**src/rtl/tpiu_tx_pkg.sv**
```systemverilog
// Shared types and constants for the TPIU continuous-mode trace transmitter.
package tpiu_tx_pkg;

    typedef enum logic [1:0] {
        StOff,
        StSync,
        StFrame
    } tx_state_e;

    // Full-sync packet, byte 0 in the low byte: FF FF FF 7F.
    localparam logic [31:0] SYNC_BYTES   = 32'h7FFF_FFFF;
    localparam int unsigned SYNC_NIBBLES = 8;
    localparam int unsigned FRAME_BYTES  = 16;
    localparam int unsigned DATA_SLOTS   = 14;
    localparam logic [7:0]  NULL_ID_BYTE = 8'h01;

    // Even slots carry d[7:1] in the upper bits; d[0] travels in the aux byte.
    function automatic logic [7:0] even_slot_byte(input logic [7:0] d);
        return {d[7:1], 1'b0};
    endfunction

endpackage

```
**src/rtl/tpiu_formatter_tx_if.sv**
```systemverilog
// Byte-stream input and trace-port output of the TPIU transmitter.
interface tpiu_formatter_tx_if;

    logic       I_enable;
    logic [7:0] I_data;
    logic       I_valid;
    logic       O_ready;
    logic [3:0] O_tracedata;
    logic       O_frame_start;
    logic       O_active;

    modport master (
        output I_enable, I_data, I_valid,
        input  O_ready, O_tracedata, O_frame_start, O_active
    );

    modport slave (
        input  I_enable, I_data, I_valid,
        output O_ready, O_tracedata, O_frame_start, O_active
    );

endinterface

```
**src/rtl/trace_tx_fifo.sv**
```systemverilog
// Synchronous byte FIFO with occupancy count; pointers wrap modulo the depth.
module trace_tx_fifo #(
    parameter int unsigned pDEPTH = 32
) (
    input  logic                     trace_clk,
    input  logic                     reset,
    input  logic                     push_i,
    input  logic [7:0]               wdata_i,
    input  logic                     pop_i,
    output logic [7:0]               rdata_o,
    output logic [$clog2(pDEPTH):0]  count_o,
    output logic                     full_o,
    output logic                     empty_o
);

    localparam int unsigned AW = $clog2(pDEPTH);
    localparam int unsigned CW = AW + 1;

    logic [7:0]    mem_q [pDEPTH];
    logic [AW-1:0] wr_ptr_q;
    logic [AW-1:0] rd_ptr_q;
    logic [CW-1:0] count_q;
    logic          do_push;
    logic          do_pop;

    assign full_o  = (count_q == CW'(pDEPTH));
    assign empty_o = (count_q == '0);
    assign do_push = push_i && !full_o;
    assign do_pop  = pop_i && !empty_o;
    assign rdata_o = mem_q[rd_ptr_q];
    assign count_o = count_q;

    always_ff @(posedge trace_clk or posedge reset) begin
        if (reset) begin
            wr_ptr_q <= '0;
            rd_ptr_q <= '0;
            count_q  <= '0;
        end else begin
            if (do_push) wr_ptr_q <= wr_ptr_q + AW'(1);
            if (do_pop)  rd_ptr_q <= rd_ptr_q + AW'(1);
            count_q <= count_q + CW'(do_push) - CW'(do_pop);
        end
    end

    always_ff @(posedge trace_clk) begin
        if (do_push) mem_q[wr_ptr_q] <= wdata_i;
    end

endmodule

```
**src/rtl/tpiu_formatter_tx.sv**
```systemverilog
// TPIU continuous-mode transmitter: packs a byte stream into 16-byte formatter frames
// on a 4-bit trace port, filling idle time and periodic gaps with full-sync packets.
module tpiu_formatter_tx
    import tpiu_tx_pkg::*;
#(
    parameter logic [6:0]  pTRACE_ID     = 7'h01,
    parameter int unsigned pFIFO_DEPTH   = 32,
    parameter int unsigned pFLUSH_CYCLES = 256,
    parameter int unsigned pSYNC_FRAMES  = 32
) (
    input  logic               trace_clk,
    input  logic               reset,
    tpiu_formatter_tx_if.slave tx
);

    localparam int unsigned CntW   = $clog2(pFIFO_DEPTH) + 1;
    localparam int unsigned FlushW = $clog2(pFLUSH_CYCLES + 1);
    localparam int unsigned FrameW = $clog2(pSYNC_FRAMES + 1);

    localparam logic [CntW-1:0]   FullCnt    = CntW'(DATA_SLOTS);
    localparam logic [FlushW-1:0] FlushLimit = FlushW'(pFLUSH_CYCLES);
    localparam logic [FrameW-1:0] SyncLimit  = FrameW'(pSYNC_FRAMES);
    localparam logic [4:0]        SyncLast   = 5'(SYNC_NIBBLES - 1);
    localparam logic [4:0]        FrameLast  = 5'(2 * FRAME_BYTES - 1);

    tx_state_e         state_q, state_d;
    logic [4:0]        nib_q;
    logic [3:0]        n_q;
    logic [FrameW-1:0] frame_cnt_q;
    logic [FlushW-1:0] flush_q;
    logic [7:0]        aux_q;
    logic [7:0]        byte_q;
    logic [3:0]        tracedata_q;
    logic              frame_start_q;

    logic [7:0]      fifo_rdata;
    logic [CntW-1:0] fifo_count;
    logic            fifo_full;
    logic            fifo_empty;
    logic            ready;
    logic            pop;

    logic [3:0] slot;
    logic       half;
    logic       last_nib;
    logic       frame_ready;
    logic       enter_frame;
    logic       sync_due;
    logic       pad_even;
    logic       data_here;
    logic [7:0] cur_byte;
    logic       aux_set;
    logic [3:0] nibble_d;
    logic       frame_start_d;

    assign ready = !fifo_full && !reset;

    trace_tx_fifo #(
        .pDEPTH (pFIFO_DEPTH)
    ) u_fifo (
        .trace_clk (trace_clk),
        .reset     (reset),
        .push_i    (tx.I_valid && ready),
        .wdata_i   (tx.I_data),
        .pop_i     (pop),
        .rdata_o   (fifo_rdata),
        .count_o   (fifo_count),
        .full_o    (fifo_full),
        .empty_o   (fifo_empty)
    );

    assign slot        = nib_q[4:1];
    assign half        = nib_q[0];
    assign last_nib    = (state_q == StSync && nib_q == SyncLast) ||
                         (state_q == StFrame && nib_q == FrameLast);
    assign frame_ready = (fifo_count >= FullCnt) || (!fifo_empty && flush_q >= FlushLimit);
    assign enter_frame = last_nib && (state_d == StFrame);
    assign sync_due    = last_nib && (state_d == StSync) && (frame_cnt_q == SyncLimit);

    // An even-length short frame puts the null ID in slot n and shifts byte n to slot n+1.
    assign pad_even  = !n_q[0] && (n_q != 4'(DATA_SLOTS));
    assign data_here = (slot < n_q) || (slot == n_q && !pad_even) ||
                       (slot == n_q + 4'd1 && pad_even);

    always_ff @(posedge trace_clk or posedge reset) begin
        if (reset) state_q <= StOff;
        else       state_q <= state_d;
    end

    always_comb begin
        state_d = state_q;
        unique case (state_q)
            StOff: if (tx.I_enable) state_d = StSync;
            StSync, StFrame: begin
                if (last_nib) begin
                    if (!tx.I_enable)                 state_d = StOff;
                    else if (frame_cnt_q == SyncLimit) state_d = StSync;
                    else if (frame_ready)             state_d = StFrame;
                    else                              state_d = StSync;
                end
            end
            default: state_d = StOff;
        endcase
    end

    always_comb begin
        cur_byte = '0;
        pop      = 1'b0;
        aux_set  = 1'b0;
        unique case (state_q)
            StSync: cur_byte = SYNC_BYTES[{nib_q[2:1], 3'b000} +: 8];
            StFrame: begin
                if (half) begin
                    cur_byte = byte_q;
                end else if (slot == 4'd0) begin
                    cur_byte = {pTRACE_ID, 1'b1};
                end else if (slot == 4'd15) begin
                    cur_byte = aux_q;
                end else if (data_here) begin
                    pop = 1'b1;
                    if (slot[0]) begin
                        cur_byte = fifo_rdata;
                    end else begin
                        cur_byte = even_slot_byte(fifo_rdata);
                        aux_set  = fifo_rdata[0];
                    end
                end else if (slot == n_q) begin
                    cur_byte = NULL_ID_BYTE;
                    aux_set  = 1'b1;
                end else if (slot == n_q + 4'd1) begin
                    cur_byte = NULL_ID_BYTE;
                end
            end
            default: ;
        endcase
        nibble_d      = (state_q == StOff) ? 4'h0 : (half ? cur_byte[7:4] : cur_byte[3:0]);
        frame_start_d = (state_q == StFrame) && (nib_q == 5'd0);
    end

    always_ff @(posedge trace_clk or posedge reset) begin
        if (reset) begin
            nib_q         <= '0;
            n_q           <= '0;
            frame_cnt_q   <= '0;
            flush_q       <= '0;
            aux_q         <= '0;
            byte_q        <= '0;
            tracedata_q   <= '0;
            frame_start_q <= 1'b0;
        end else begin
            tracedata_q   <= nibble_d;
            frame_start_q <= frame_start_d;
            if (!half) byte_q <= cur_byte;
            if (state_q == StOff || last_nib) nib_q <= '0;
            else                              nib_q <= nib_q + 5'd1;
            if (enter_frame) begin
                n_q         <= (fifo_count >= FullCnt) ? 4'(DATA_SLOTS) : fifo_count[3:0];
                aux_q       <= '0;
                flush_q     <= '0;
                frame_cnt_q <= frame_cnt_q + FrameW'(1);
            end else begin
                if (aux_set) aux_q[slot[3:1]] <= 1'b1;
                if (state_q != StFrame && !fifo_empty && flush_q != FlushLimit) begin
                    flush_q <= flush_q + FlushW'(1);
                end
                if (sync_due) frame_cnt_q <= '0;
            end
        end
    end

    assign tx.O_ready       = ready;
    assign tx.O_tracedata   = tracedata_q;
    assign tx.O_frame_start = frame_start_q;
    assign tx.O_active      = (state_q != StOff);

endmodule

```
**src/flat_wrapper.sv**
```systemverilog
// flat-port wrapper written by rule: the top's interface ports become plain ports
module tpiu_formatter_tx_flat import tpiu_tx_pkg::*;
#(
    parameter logic [6:0]  pTRACE_ID     = 7'h01,
    parameter int unsigned pFIFO_DEPTH   = 32,
    parameter int unsigned pFLUSH_CYCLES = 256,
    parameter int unsigned pSYNC_FRAMES  = 32
)
  (trace_clk, reset, tx_I_enable, tx_I_data, tx_I_valid, tx_O_ready, tx_O_tracedata, tx_O_frame_start, tx_O_active);
  tpiu_formatter_tx_if tx_i ();
  input  logic trace_clk;
  input  logic reset;
  input wire logic [$bits(tx_i.I_enable)-1:0] tx_I_enable;
  input wire logic [$bits(tx_i.I_data)-1:0] tx_I_data;
  input wire logic [$bits(tx_i.I_valid)-1:0] tx_I_valid;
  output wire logic [$bits(tx_i.O_ready)-1:0] tx_O_ready;
  output wire logic [$bits(tx_i.O_tracedata)-1:0] tx_O_tracedata;
  output wire logic [$bits(tx_i.O_frame_start)-1:0] tx_O_frame_start;
  output wire logic [$bits(tx_i.O_active)-1:0] tx_O_active;
  assign tx_i.I_enable = tx_I_enable;
  assign tx_i.I_data = tx_I_data;
  assign tx_i.I_valid = tx_I_valid;
  assign tx_O_ready = tx_i.O_ready;
  assign tx_O_tracedata = tx_i.O_tracedata;
  assign tx_O_frame_start = tx_i.O_frame_start;
  assign tx_O_active = tx_i.O_active;
  tpiu_formatter_tx #(.pTRACE_ID(pTRACE_ID), .pFIFO_DEPTH(pFIFO_DEPTH), .pFLUSH_CYCLES(pFLUSH_CYCLES), .pSYNC_FRAMES(pSYNC_FRAMES)) u_core (.trace_clk(trace_clk), .reset(reset), .tx(tx_i));
endmodule
```
**config.mk**
```make
export PLATFORM = asap7
export DESIGN_NAME = tpiu_formatter_tx_flat
export DESIGN_NICKNAME = d
export VERILOG_FILES = /design/src/rtl/tpiu_tx_pkg.sv /design/src/rtl/tpiu_formatter_tx_if.sv /design/src/rtl/trace_tx_fifo.sv /design/src/rtl/tpiu_formatter_tx.sv /design/src/flat_wrapper.sv
export SDC_FILE = /design/constraint.sdc
export NUM_CORES = 1
export LEC_CHECK = 0
export BUFFER_PORTS_ARGS = -buffer_cell BUFx2_ASAP7_75t_R
export CORE_MARGIN = 2
export CORE_UTILIZATION = 60
export CORNER = BC
export CTS_CLUSTER_DIAMETER = 30
export DETAILED_ROUTE_END_ITERATION = 8
export PLACE_DENSITY = 0.77
export SLEW_MARGIN = 20
export SYNTH_ARGS = -nofsm -noshare
export SYNTH_HDL_FRONTEND = slang
export SYNTH_SLANG_ARGS = --single-unit
```
**constraint.sdc**
```tcl
# times in ps, capacitances in fF
create_clock -name trace_clk -period 440 [get_ports trace_clk]
set_clock_uncertainty 10 [all_clocks]
set_input_delay 22 -clock trace_clk [delete_from_list [all_inputs] [get_ports trace_clk]]
set_output_delay 22 -clock trace_clk [all_outputs]
set_load 0.5 [all_outputs]
```
* Word-level counts from Yosys, hierarchy flattened *
Memories as Yosys holds them, arrays and structs flattened.
Index checks and enable logic that the tools add are counted.

word-level totals
  bits in registers = 63
  latch bits = 0
  bits in writable memories = 256
  bits in read-only memories = 0
  input bits = 12
  output and inout port bits = 7
  word-level logic and storage cells = 118
  memories kept = 1

operators by class
  add/subtract/negate cells = 8
  multipliers = 0
  divide/modulo/power cells = 0
  magnitude comparators = 5
  eq/ne operators = 14
  shifts and indexed selects = 1
  mux-type cells = 40
  bitwise gates (word level) = 1
  reductions and logical operators = 36

memories
  memory               depth  width  rd ports  clocked after Yosys merged registers in  wr ports  RTL line             source
  u_core.u_fifo.mem_q  32     8      1         0                                        1         trace_tx_fifo.sv:19  logic [7:0] mem_q [pDEPTH];

operators by type and width
  kind                     number
  $mux 8                   7
  $shiftx 32x6->8 const A  1
  $mux 9                   2
  $logic_and 1x1->1        17
  $mux 1                   17
  $pmux 8 s2               1
  $add 5x1->5 const B      3
  $eq 6x6->1 const B       2
  $mux 4                   3
  $mux 6                   2
  $mux 2                   5
  $add 9x1->9 const B      1
  $ge 9x9->1 const B       1
  $ne 9x9->1 const B       1
  $eq 4x4->1               2
  $or 8x8->8               1
  $reduce_bool 2->1        4
  $add 6x1->6              1
  $add 6x1->6 const B      1
  $ge 6x4->1 const B       1
  $logic_not 6->1          1
  $sub 6x1->6              1
  $eq 5x3->1 const B       1
  $eq 5x5->1 const B       1
  other kinds (18)         28

* Longest topological paths before layout *
Gate-level depths: netlist of run 1.

  word-level depth = 14
  depth in mapped cells = 13

* Cells and area by module *
Synthesis of run 1 repeated with hierarchy kept, for this count alone.

unflattened totals
  cells, all modules = 1814
  area total of the unflattened synthesis = 230.306 sq um

modules (own cells, without submodules)
  module             times used  cells each  area each (sq um)  seq. area each (sq um)
  trace_tx_fifo      1           1523        189.380            80.715
  tpiu_formatter_tx  1           291         40.926             17.438

* Least setup slack after synthesis of run 1 *
Ideal clock, no wire load.

  path kind = register -> register
  start = register u_core.n_q[1]
  end = register u_core.u_fifo.count_q[4], in the netlist u_core.u_fifo.count_o[4]
  setup time = 14.7 ps
  arrival time = 303.9 ps
  slack = 111.4 ps
  stages on the path, launching flop included = 14
  buffers on the path = 1
  period minus slack after synthesis = 328.6 ps
  cells stage by stage = DFFASRHQNx1 -> BUFx2 -> OA31x2 -> OR5x1 -> OA31x2 -> OAI21x1 -> NAND2x1 -> XNOR2x2 -> OR2x2 -> FAx1 -> INVx1 -> AND4x2 -> AO21x1 -> XNOR2x2

between the ends
  cells in the longest elaborated chain, start to end = 13
  elaborated cells on any way between the ends = 18

RTL lines
  what                                                                 RTL line                  source
  start, declared                                                      tpiu_formatter_tx.sv:28   logic [3:0] n_q;
  start signal, assigned                                               tpiu_formatter_tx.sv:157  n_q <= (fifo_count >= FullCnt) ? 4'(DATA_SLOTS) : fifo_count[3:0];
  parallel branches: the longest is 5 deep, another holds $add 4x1->4  n/a
  $logic_or 1x1->1 *                                                   tpiu_formatter_tx.sv:82   assign data_here = (slot < n_q) || (slot == n_q && !pad_even) ||
  $mux 1 *                                                             tpiu_formatter_tx.sv:119  end else if (data_here) begin
  $mux 1 *                                                             tpiu_formatter_tx.sv:117  end else if (slot == 4'd15) begin
  $mux 1 *                                                             tpiu_formatter_tx.sv:115  end else if (slot == 4'd0) begin
  $mux 1 *                                                             tpiu_formatter_tx.sv:113  if (half) begin
  $mux 1 *                                                             tpiu_formatter_tx.sv:110  unique case (state_q)
  $logic_and 1x1->1 *                                                  trace_tx_fifo.sv:29       assign do_pop = pop_i && !empty_o;
  $sub 6x1->6 *                                                        trace_tx_fifo.sv:41       count_q <= count_q + CW'(do_push) - CW'(do_pop);
  end signal, assigned                                                 trace_tx_fifo.sv:41
  end, declared                                                        trace_tx_fifo.sv:22       logic [CW-1:0] count_q;

Every way passes the cells marked *.
A chain may end at the register's enable or synchronous reset.

* Final worst setup path of run 1 *
Same ends and word-level chain as after synthesis.

==> impl_results.md, run 1 <==
- CP most frequent cell: XNOR2x2
- Pwr Density: about 23000 nW/µm²
- Crit path largest cell delay: about 76 ps
- Kind of critical path: flop to flop
- NetSw: roughly 1.7 mW
- Max-slew violations: 0
- Design Area, Final: around 240 µm²
- Most frequent cells in the layout: NAND2x1, OA21x2, DFFHQNx1
- Die X: around 24 µm
- Sequential area share after synthesis: 0.418
- Initial core utilization: 0.610
- Non-Filler Instances: around 2000
- Routed len/inst: ~2.2 µm
- Sw Share: 0.312
- M2 Wirelength: 1.77 mm
- Post-Place Worst Slack: ~74 ps
- Netlist cell types: 47
- Dominant cell type by area after synthesis: DFFHQNx1
- Comb pwr share: 0.394
- Nets: around 1800
- Fillers: approximately 2000
- Simple-Gate Fraction of Synth Area: 0.246
- Root buf cell: BUFx4
- Placed instance area: approximately 230 µm²
- Total congestion overflow: 0
- DRT Pass-1 Iters: 5
- Post-Syn Instances: around 1800
- Total number of vias: between 15000 and 20000
- Die height: ~24 µm
- Die area: ~560 µm²
- Pwr Total: approximately 5.4 mW
- Multi-input combinational cell area: around 110 µm²
- Mapped Avg Cell Area: between 0.1 and 0.15 µm²
- Max Cap Viol: 0
- Post-route DRC: 0
- Antenna diodes: 0
- DRT antenna net count: 0
- Maximum clock frequency: approximately 2700 MHz
- # rows: 72
- Slew HR: 0.223
- FF+latch area: 97.4 µm²
- Seq pwr share: 0.435
- First DRT Iteration DRCs: ~270
- Netlist Area Pre-Place: between 200 and 250 µm²
- Num CTS Buffers: 38
- Wire length of the first global-routing pass: 6.89 mm
- Clock slew at reported path FFs: ~12 ps
- Slowest CP cell: DFFASRHQNx1
- Peak VDD IR: around 6.5 mV
- Crit path buffers/inverters: 1
- Setup violators final: 0
- Final Hold Viols: 0
- Leak pwr: approximately 150 nW
- Synth top area share: 0.320
- Synth-to-Final Area Change: 2.81%
- CTS tree: built
- Vias in the first global route: between 10000 and 15000
- Cell Chain, Critical Path: XOR2x2 -> OR5x1 -> OA31x2 -> OAI21x1 -> NAND2x1 -> XNOR2x2 -> OR2x2 -> FAx1 -> INVx1 -> AND4x2 -> AO21x1 -> XNOR2x2
- GPL Wtd Cong: around 0.58
- Status: finished, final reports clean
- CTS H-tree lvls: 2
- Vias per cell: ~7.8
- Post-synthesis compound-gate area fraction: 0.227
- WP data arrival: around 420 ps
- Routed WL: 4.38 mm
- Worst Setup End Kind: flop
- Largest net degree at the start of global routing: about 140
- Clock sink count: roughly 320
- Worst Path Max Fanout: 11
- Setup ws final: ~67 ps
- Register bit total from synthesis: between 300 and 400
- Grt M2 use: 0.237
- Buffers on Ports: 18
- Max Buffers Root-to-Sink: 3
- Hold WC Path Type: input port to flop
- Ys Warns: 1
- Tcrit/Tclk final: 0.849
- Io pins: 19
- CTS resizes: 0
- Fraction of registers with async set/reset: 0.190
- Startpoint class of the critical path: flop
- GRT Total Usage: 0.0924
- Measured slew at the worst slew-check pin: 249 ps
- M4 Use GR: 0.0198
- Core area: 382 µm²
- Synth Flop Type: DFFHQNx1
- Adder-cell share of the synthesized area: 0.00144
- Worst EP required: 487 ps
- Synth area leaders: DFFHQNx1, NAND2x1, OA21x2
- Share of power burned in the clock network: 0.172
- Setup TNS: 0 ps
- M4 wire length: 457 µm
- Power Internal: 3.73 mW
- Most common cell after layout, fill and taps aside: NAND2x1
- Placed cells: around 1900
- Post-detail-place hpwl: about 2.7 mm
- GRT busiest layer: M2
- Tmin final: 373 ps
- Largest family of logic cells by synthesized area: simple AND/OR/NAND/NOR gates
- M3 Usage GRT: 0.179
- Top cell family by delay on the critical path: XOR/XNOR gates
- Routed wl M3: between 2 and 2.5 mm
- Share of layout cells above drive strength 1: 0.342
- RSZ-0062 raised after global routing: no
- Xor-xnor portion of the synthesized cell area: 0.0179
- Worst skew pair latency: ~74 ps
## metal layers
metal | vias up | share of wire
M7 | - | 0
M6 | 0 | 0
M5 | 2 | 0.016
M4 | 73 | 0.10
M3 | 856 | 0.48
M2 | 8533 | 0.40
M1 | 5886 | -
## Yosys cell counts, types with 2 or more instances
cell	instances
OA33x2	4
AOI211x1	2
AO32x1	10
INVx1	162
XNOR2x2	20
XOR2x2	6
OAI21x1	8
DFFASRHQNx1	60
OA211x2	124
NOR2x1	21
DFFHQNx1	256
OA21x2	266
AO22x1	4
AO221x1	4
AOI22x1	4
OA31x2	3
AO33x2	2
NOR3x1	4
AND4x2	2
BUFx6f	16
BUFx2	88
AO21x1	41
OR2x2	33
AND2x2	31
OR3x4	4
NAND2x1	387
OR4x1	12
AND3x1	48
OR3x1	87
AND4x1	10
BUFx4f	4
BUFx3	49
AOI21x1	11
## power groups by stage
stage / clock [mW] / sequential (mW) / combinational (mW)
after floorplan: 0 / 2.31 / 1.76
after global placement: 0 / 2.38 / 2.09
after detailed placement: 0 / 2.39 / 2.11
after CTS: 0.937 / 2.36 / 2.12
after global routing: 0.973 / 2.39 / 2.23
final: 0.931 / 2.36 / 2.14
## cells by family after synthesis
logic type               count (synthesis)
other                                    1
AND/OR/NAND/NOR                        644
adder cells (fa/ha/maj)                  2
XOR/XNOR                                26
flip-flops                             316
AO/OA/AOI/OAI                          487
buffers and inverters                  321
## worst paths after layout
check	start	to	slack [ps]	cells past startpoint
setup / recovery	u_core.n_q[1]	u_core.u_fifo.count_o[4]	67	12
min in group asynchronous	reset	u_core.u_fifo.count_o[5]	14	4
hold / removal	tx_I_data[4]	u_core.u_fifo.mem_q[28][4]	3	3
max in group asynchronous	reset	u_core.tx.O_frame_start	368	4
hold reg to reg	u_core.u_fifo.mem_q[12][7]	u_core.u_fifo.mem_q[12][7]	35	2
setup reg to reg	u_core.n_q[1]	u_core.u_fifo.count_o[4]	67	12
## stage by stage
step / hold slack (ps) / utilization
6_report: 3.31 / 0.627
5_1_grt: 0.188 / 0.627
3_5_place_dp: 34.0 / 0.598
2_1_floorplan: 15.6 / -
4_1_cts: 0.176 / 0.627
3_3_place_gp: 33.8 / 0.598
## area by class of cell
class | count | share of cell area
multi-input cells | 1159 | 0.479
flip-flops and latches | 316 | 0.406
clock buffers | 66 | 0.0399
inverters | 163 | 0.0299
well taps | 144 | 0.0175
repair buffers | 47 | 0.0154
tie cells | 60 | 0.0110
clock inverters | 4 | 0.00116
## registers in the layout (all words and copies together), names as in the netlist
register / flops
u_core.u_fifo.mem_q: 256
u_core.flush_q: 9
u_core.aux_q: 8
u_core.frame_cnt_q: 6
u_core.u_fifo.count_o: 6
u_core.byte_q: 5
u_core.nib_q: 5
u_core.u_fifo.rd_ptr_q: 5
u_core.u_fifo.wr_ptr_q: 5
u_core.n_q: 4
u_core.tx.O_tracedata: 4
u_core.state_q: 2
u_core.tx.O_frame_start: 1
## worst min-delay path: stages
cell	delay [ps]
BUFx2	11
BUFx2	37
OA21x2	27
## repair_timing
item,CTS,global route
setup buffers,0,0
hold buffers,19,0
endpoints found under the hold margin,317,0
Note: power is estimated with default switching activity, not from simulation.
==> run 2: changes to the inputs <==
ABC_AREA = 1   (was unset)
CORE_UTILIZATION = 57   (was 60)
PLACE_DENSITY = 0.76   (was 0.77)
clock period = 330 ps   (was 440 ps; I/O delays follow)
==> run 2 against run 1 <==
Routed wire length is 11% higher. Critical path depth fell by 1. Critical endpoint unchanged. Cell area rose by 3.8%. Die area rose by 5.4%. Synthesized cell count rose by 1.3%. Global-route usage up 0.58 points. Fmax grew 22%. Core utilization fell by 1.2 points.
==> impl_results.md, run 2 <==
- Sequential area share after synthesis: 0.414 (-0.00348)
- Most common cell after layout, fill and taps aside: AO21x1
- Dominant cell type by area after synthesis: DFFHQNx1
- Kind of critical path: flop to flop
- Most frequent cells in the layout: AO21x1, DFFHQNx1, INVx1
- Initial core utilization: 0.583 (-0.0268)
- WP data arrival: 356 ps (-64 ps)
- Setup violators final: 0 (unchanged)
- Mapped Avg Cell Area: 0.130 µm² (-0.10%)
- Tcrit/Tclk final: 0.926 (+0.0778)
- Die area: 593 µm² (+5.4%)
- Synth area leaders: DFFHQNx1, AO21x1, DFFASRHQNx1
- Buffers on Ports: 18 (unchanged)
- GPL Wtd Cong: 0.582 (+0.26%)
- Design Area, Final: 249 µm² (+3.8%)
- Max reg flops: 256 (unchanged)
- Placed cells: 1967 (+5.2%)
- Total congestion overflow: 0 (unchanged)
- Maximum clock frequency: 3270 MHz (+22%)
- Clock sink count: 317 (+0.32%)
- Leak pwr: 148 nW (-2.0%)
- First DRT Iteration DRCs: 389 (+42%)
- Max Cap Viol: 0 (unchanged)
- Slew HR: 0.242 (+0.0187)
- CTS tree: built
- DRT Pass-1 Iters: 4 (-1)
- Most common cell in the synthesized netlist: AO21x1
- Root buf cell: BUFx4
- CTS H-tree lvls: 2 (unchanged)
- Die height: 24.3 µm (+2.7%)
- Post-detail-place hpwl: 3.19 mm (+18%)
- # rows: 74 (+2.8%)
- Largest net degree at the start of global routing: 62 (-55%)
- Non-Filler Instances: 2073 (+5.8%)
- Num CTS Buffers: 38 (unchanged)
- Netlist cell types: 42 (-11%)
- Hold WC Path Type: input port to flop
- Worst EP required: 381 ps (-106 ps)
- Die X: 24.3 µm (+2.7%)
- Antenna diodes: 0 (unchanged)
- Setup TNS: 0 ps (unchanged)
- Synth cell count leaders: AO21x1, DFFHQNx1, INVx1, NAND2x1, NOR2x1
- Tmin final: 306 ps (-67.7 ps)
- Peak VDD IR: 9.11 mV (+40%)
- Largest registers: u_core.u_fifo.mem_q x256, u_core.flush_q x9, u_core.aux_q x8
- Vias in the first global route: 13900 (+4.9%)
- Synth Flop Type: DFFHQNx1
- Final Hold Viols: 0 (unchanged)
- Worst Path Max Fanout: 5 (-6)
- GRT Total Usage: 0.0981 (+0.00576)
- Io pins: 19 (unchanged)
- Synth top area share: 0.316 (-0.00390)
- Max Buffers Root-to-Sink: 3 (unchanged)
- Pwr Density: 28300 nW/µm² (+25%)
- DRT antenna net count: 0 (unchanged)
- Routed WL: 4.87 mm (+11%)
- Worst Setup End Kind: flop
- Synth-to-Final Area Change: 5.46%
- Nets: 1912 (+6.3%)
- Total number of vias: 15900 (+3.6%)
- RSZ-0062 raised after global routing: no
- Core area: 405 µm² (+5.9%)
- Netlist Area Pre-Place: 236 µm² (+1.2%)
- Ys Warns: 1 (unchanged)
- Wire length of the first global-routing pass: 7.53 mm (+9.3%)
- Startpoint class of the critical path: flop
- Measured slew at the worst slew-check pin: 243 ps (-5.98 ps)
- Post-Syn Instances: 1821 (+1.3%)
- Fraction of registers with async set/reset: 0.192 (+0.00256)
- Placed instance area: 237 µm² (+3.8%)
- Routed len/inst: 2.35 µm (+5.0%)
- Clock slew at reported path FFs: 12 ps (about the same)
- Register bit total from synthesis: 317 (+0.32%)
- Vias per cell: 7.67 (-2.1%)
- Worst skew pair latency: 74 ps (about the same)
- End-of-flow core utilization: 0.615 (-0.0121)
- Share of layout cells above drive strength 1: 0.229 (-0.113)
- Status: finished, final reports clean
- Largest register by flop count: u_core.u_fifo.mem_q
- Max-slew violations: 0 (unchanged)
- Post-route DRC: 0 (unchanged)
[run 2: cells by family (layout without fill, tap and decap cells)]
kind of cell | Yosys count | in the layout | share of synthesized area
AND/OR/NAND/NOR | 496 | 496 | 0.202
adder cells (fa/ha/maj) | 1 | 1 | 0.000865
XOR/XNOR | 26 | 26 | 0.0177
flip-flops | 317 | 317 | 0.414
AO/OA/AOI/OAI | 638 | 638 | 0.278
buffers and inverters | 342 | 386 | 0.0871
other | 1 | 61 | 0.000185
[run 2: what timing repair did]
| action | in CTS | in global routing |
|---|---|---|
| endpoints found under the setup margin | 0 | 0 |
| setup buffers | 0 | 0 |
| hold buffers | 37 | 3 |
| hold endpoints to repair | 204 | 12 |
| resized for setup | 0 | 0 |
[run 2: through the flow]
stage	worst slack (ps)	power [mW]	hold WS (ps)
final	24.3	7.04	4.47
after global routing	15.2	7.25	1.16
after CTS	24.7	7.03	0.180
after floorplan	31.9	5.56	7.51
after global placement	36.1	5.86	25.5
after detailed placement	31.7	5.89	25.3
[run 2: critical path: stages (launching register included)]
cell and delay, ps:
DFFASRHQNx1 58, AND2x4 25, AND3x4 18, AOI21x1 18, NAND2x2 12, BUFx2 24, INVx1 18, OAI21x1 15
AO21x1 20, FAx1 23, AO32x1 25, XOR2x2 24
[run 2: final cells by class]
cell class / instances / area (µm²)
tie: 61 / 2.67
fill: 2133 / 156
inverter: 228 / 10.0
clock buffer: 64 / 8.63
timing repair buffer: 92 / 7.61
tap: 148 / 4.32
sequential: 317 / 97.8
clock inverter: 2 / 0.117
multi-input combinational: 1161 / 118
[run 2: per-layer routing]
layer	vias up	track usage	routed length, µm	part of all wire
M1	6041	-	-	-
M2	8824	0.242	1920	0.39
M3	953	0.198	2350	0.48
M4	78	0.0222	515	0.11
M5	0	0.0152	86	0.018
M6	0	0	0	0
M7	-	0	0	0
[run 2: path summary, 6_finish.rpt]
kind                       slack [ps]                    endpoint  depth (start not counted)                startpoint
min                                 4  u_core.u_fifo.mem_q[24][7]                          4              tx_I_data[7]
max                                24    u_core.u_fifo.count_o[4]                         11  u_core.u_fifo.count_o[2]
max reg2reg                        24    u_core.u_fifo.count_o[4]                         11  u_core.u_fifo.count_o[2]
max in group asynchronous         234     u_core.tx.O_frame_start                          5                     reset
min reg2reg                        30             u_core.aux_q[7]                          1           u_core.aux_q[7]
min in group asynchronous           7    u_core.u_fifo.count_o[3]                          5                     reset
[run 2: report_power, final]
| part | total (mW) | leakage, nW | internal [mW] | switching (mW) |
|---|---|---|---|---|
| logic | 3.08 | 96.5 | 1.46 | 1.62 |
| clock network | 1.14 | 7.06 | 0.624 | 0.519 |
| registers | 2.81 | 44.6 | 2.45 | 0.361 |
| total | 7.04 | 148 | 4.53 | 2.50 |
==> run 3: changes to the inputs <==
CORE_MARGIN = 0.75   (was 2)
TNS_END_PERCENT = 50   (was unset)
==> run 3 against run 2 <==
Sequential cell count unchanged. Non-clock buffer count increased by 2. Die area decreased by 19%. Highest routed layer is now M7.
==> impl_results.md, run 3 (synthesized netlist as in run 2, its figures left out) <==
- Tcrit/Tclk final: 0.924 (-0.00285)
- Kind of critical path: flop to flop
- Post-detail-place hpwl: 3.26 mm (+2.1%)
- Share of power burned in the clock network: 0.162 (about the same)
- Comb pwr share: 0.440 (+0.002)
- Share of layout cells above drive strength 1: 0.228 (-0.000282)
- Post-Place Worst Slack: 34.2 ps (+2.55 ps)
- Seq pwr share: 0.398 (-0.002)
- Slew HR: 0.347 (+0.106)
- Largest register by flop count: u_core.u_fifo.mem_q
- Most common cell after layout, fill and taps aside: AO21x1
- Routed WL: 4.91 mm (+0.90%)
- Vias per cell: 7.62 (-0.62%)
- Sw Share: 0.355 (-0.000674)
- Slowest CP cell: DFFASRHQNx1
- Peak VDD IR: 10.3 mV (+13%)
- Setup ws final: 25.2 ps (+0.942 ps)
- Startpoint class of the critical path: flop
- DRT Pass-1 Iters: 4 (unchanged)
- FF+latch area: 97.8 µm² (unchanged)
- Clock sink count: 317 (unchanged)
- Hold Path Origin: tx_I_data[6]
- Total number of vias: 15800 (-0.62%)
- Max reg flops: 256 (unchanged)
- Final Hold Viols: 0 (unchanged)
- Pwr Density: 28400 nW/µm² (+0.23%)
- First DRT Iteration DRCs: 342 (-12%)
- Worst Setup End Kind: flop
- Die X: 21.8 µm (-10%)
- Maximum clock frequency: 3280 MHz (+0.31%)
- Tmin final: 305 ps (-0.942 ps)
- Pwr Total: 7.06 mW (+0.28%)
- Fillers: 2085 (-2.3%)
- Cell Chain, Critical Path: AND2x4 -> AND3x4 -> AOI21x1 -> NAND2x2 -> BUFx2 -> INVx1 -> OAI21x1 -> AO21x1 -> FAx1 -> AO32x1 -> XOR2x2
- Max Buffers Root-to-Sink: 3 (unchanged)
- Max Cap Viol: 0 (unchanged)
- Initial core utilization: 0.574 (-0.00931)
- Largest net degree at the start of global routing: 62 (unchanged)
- Measured slew at the worst slew-check pin: 209 ps (-33.8 ps)
- Max-slew violations: 0 (unchanged)
- Worst Setup SP: u_core.u_fifo.count_o[2]
- WP data arrival: 355 ps (about the same)
- RSZ-0062 raised after global routing: no
- Most frequent cells in the layout: AO21x1, DFFHQNx1, INVx1
- Crit path largest cell delay: 57 ps (about the same)
- GRT Total Usage: 0.124 (+0.0254)
- Post-route DRC: 0 (unchanged)
- Power Internal: 4.55 mW (+0.39%)
- Multi-input combinational cell area: 118 µm² (unchanged)
- Hold WC Path Type: input port to flop
- Clock slew at reported path FFs: 12 ps (about the same)
- Antenna diodes: 0 (unchanged)
- CTS tree: built
- CTS H-tree lvls: 2 (unchanged)
- Vias in the first global route: 13800 (-0.73%)
- Worst Path Max Fanout: 5 (unchanged)
- DRT antenna net count: 0 (unchanged)
- Status: finished, final reports clean
- Die height: 21.8 µm (-10%)
- Core area: 411 µm² (+1.6%)
- Io pins: 19 (unchanged)
- NetSw: 2.51 mW (about the same)
- Setup TNS: 0 ps (unchanged)
- Num CTS Buffers: 37 (-2.6%)
- Setup violators final: 0 (unchanged)
- Synth-to-Final Area Change: 5.51% (about the same)
- Nets: 1913 (+0.052%)
- Routed len/inst: 2.37 µm (+0.90%)
- Largest registers: u_core.u_fifo.mem_q x256, u_core.flush_q x9, u_core.aux_q x8
- Post-CTS Setup Bufs: 0 (unchanged)
- Total congestion overflow: 0 (unchanged)
- Leak pwr: 148 nW (about the same)
- Worst skew pair latency: 74 ps (about the same)
- Die area: 477 µm² (-19%)
- Buffers on Ports: 18 (unchanged)
- Root buf cell: BUFx4
- Worst EP required: 380 ps (about the same)
- # rows: 75 (+1.4%)
- Worst r2r src: u_core.u_fifo.count_o[2]
- Wire length of the first global-routing pass: 7.50 mm (-0.28%)
- GPL Wtd Cong: 0.597 (+2.5%)
[run 3: path summary, 6_finish.rpt]
kind                                             end  slack, ps  cells past startpoint
hold reg to reg                      u_core.aux_q[5]         32                      1
setup / recovery            u_core.u_fifo.count_o[4]         25                     11
setup reg to reg            u_core.u_fifo.count_o[4]         25                     11
max in group asynchronous            u_core.aux_q[4]        260                      4
hold / removal             u_core.u_fifo.mem_q[1][6]          2                      4
min in group asynchronous   u_core.u_fifo.count_o[2]          7                      4
[run 3: area by class of cell]
cell class	count	area share
tap	150	0.0176
tie	61	0.0107
sequential	317	0.393
timing repair buffer	94	0.0310
clock inverter	2	0.000586
multi-input combinational	1161	0.473
inverter	228	0.0402
clock buffer	60	0.0343
[run 3: routing by layer]
layer	part of all wire	track usage	up-vias	wire, µm
M7	0.00020	0	-	1
M3	0.49	0.251	916	2390
M1	-	-	6040	-
M6	0	0	2	0
M5	0.018	0.0208	2	90
M2	0.38	0.298	8750	1870
M4	0.11	0.0323	88	552
[run 3: power groups by stage]
stage	Combinational, mW	Sequential [mW]	Clock (mW)
6_report	3.11	2.81	1.14
4_1_cts	3.09	2.81	1.15
2_1_floorplan	2.78	2.79	0
5_1_grt	3.23	2.83	1.19
3_3_place_gp	3.04	2.85	0
3_5_place_dp	3.06	2.85	0
[run 3: timing repair]
action,CTS,global route
hold endpoints to repair,212,3
resized for setup,0,0
hold buffers,38,2
[run 3: metrics by stage]
step | area [µm²] | hold slack (ps) | std cells | utilization
global route | 249 | 1.54 | 2073 | 0.605
detailed placement | 237 | 21.9 | 1971 | 0.577
CTS | 249 | 0.735 | 2071 | 0.605
global placement | 237 | 22.1 | 1971 | 0.577
finish | 249 | 1.64 | 2073 | 0.605
floorplan | 239 | 7.51 | 1881 | -
[run 3: worst max-delay path, delay by kind of cell (launching register included)]
kind / cells / cell delay, ps
DFF: 1 / 57
xor gates and xnor gates: 1 / 24
AOI/OAI and AO/OA: 4 / 79
buffers and inverters: 2 / 42
and+or+nand+nor: 3 / 55
adders and majority gates: 1 / 23
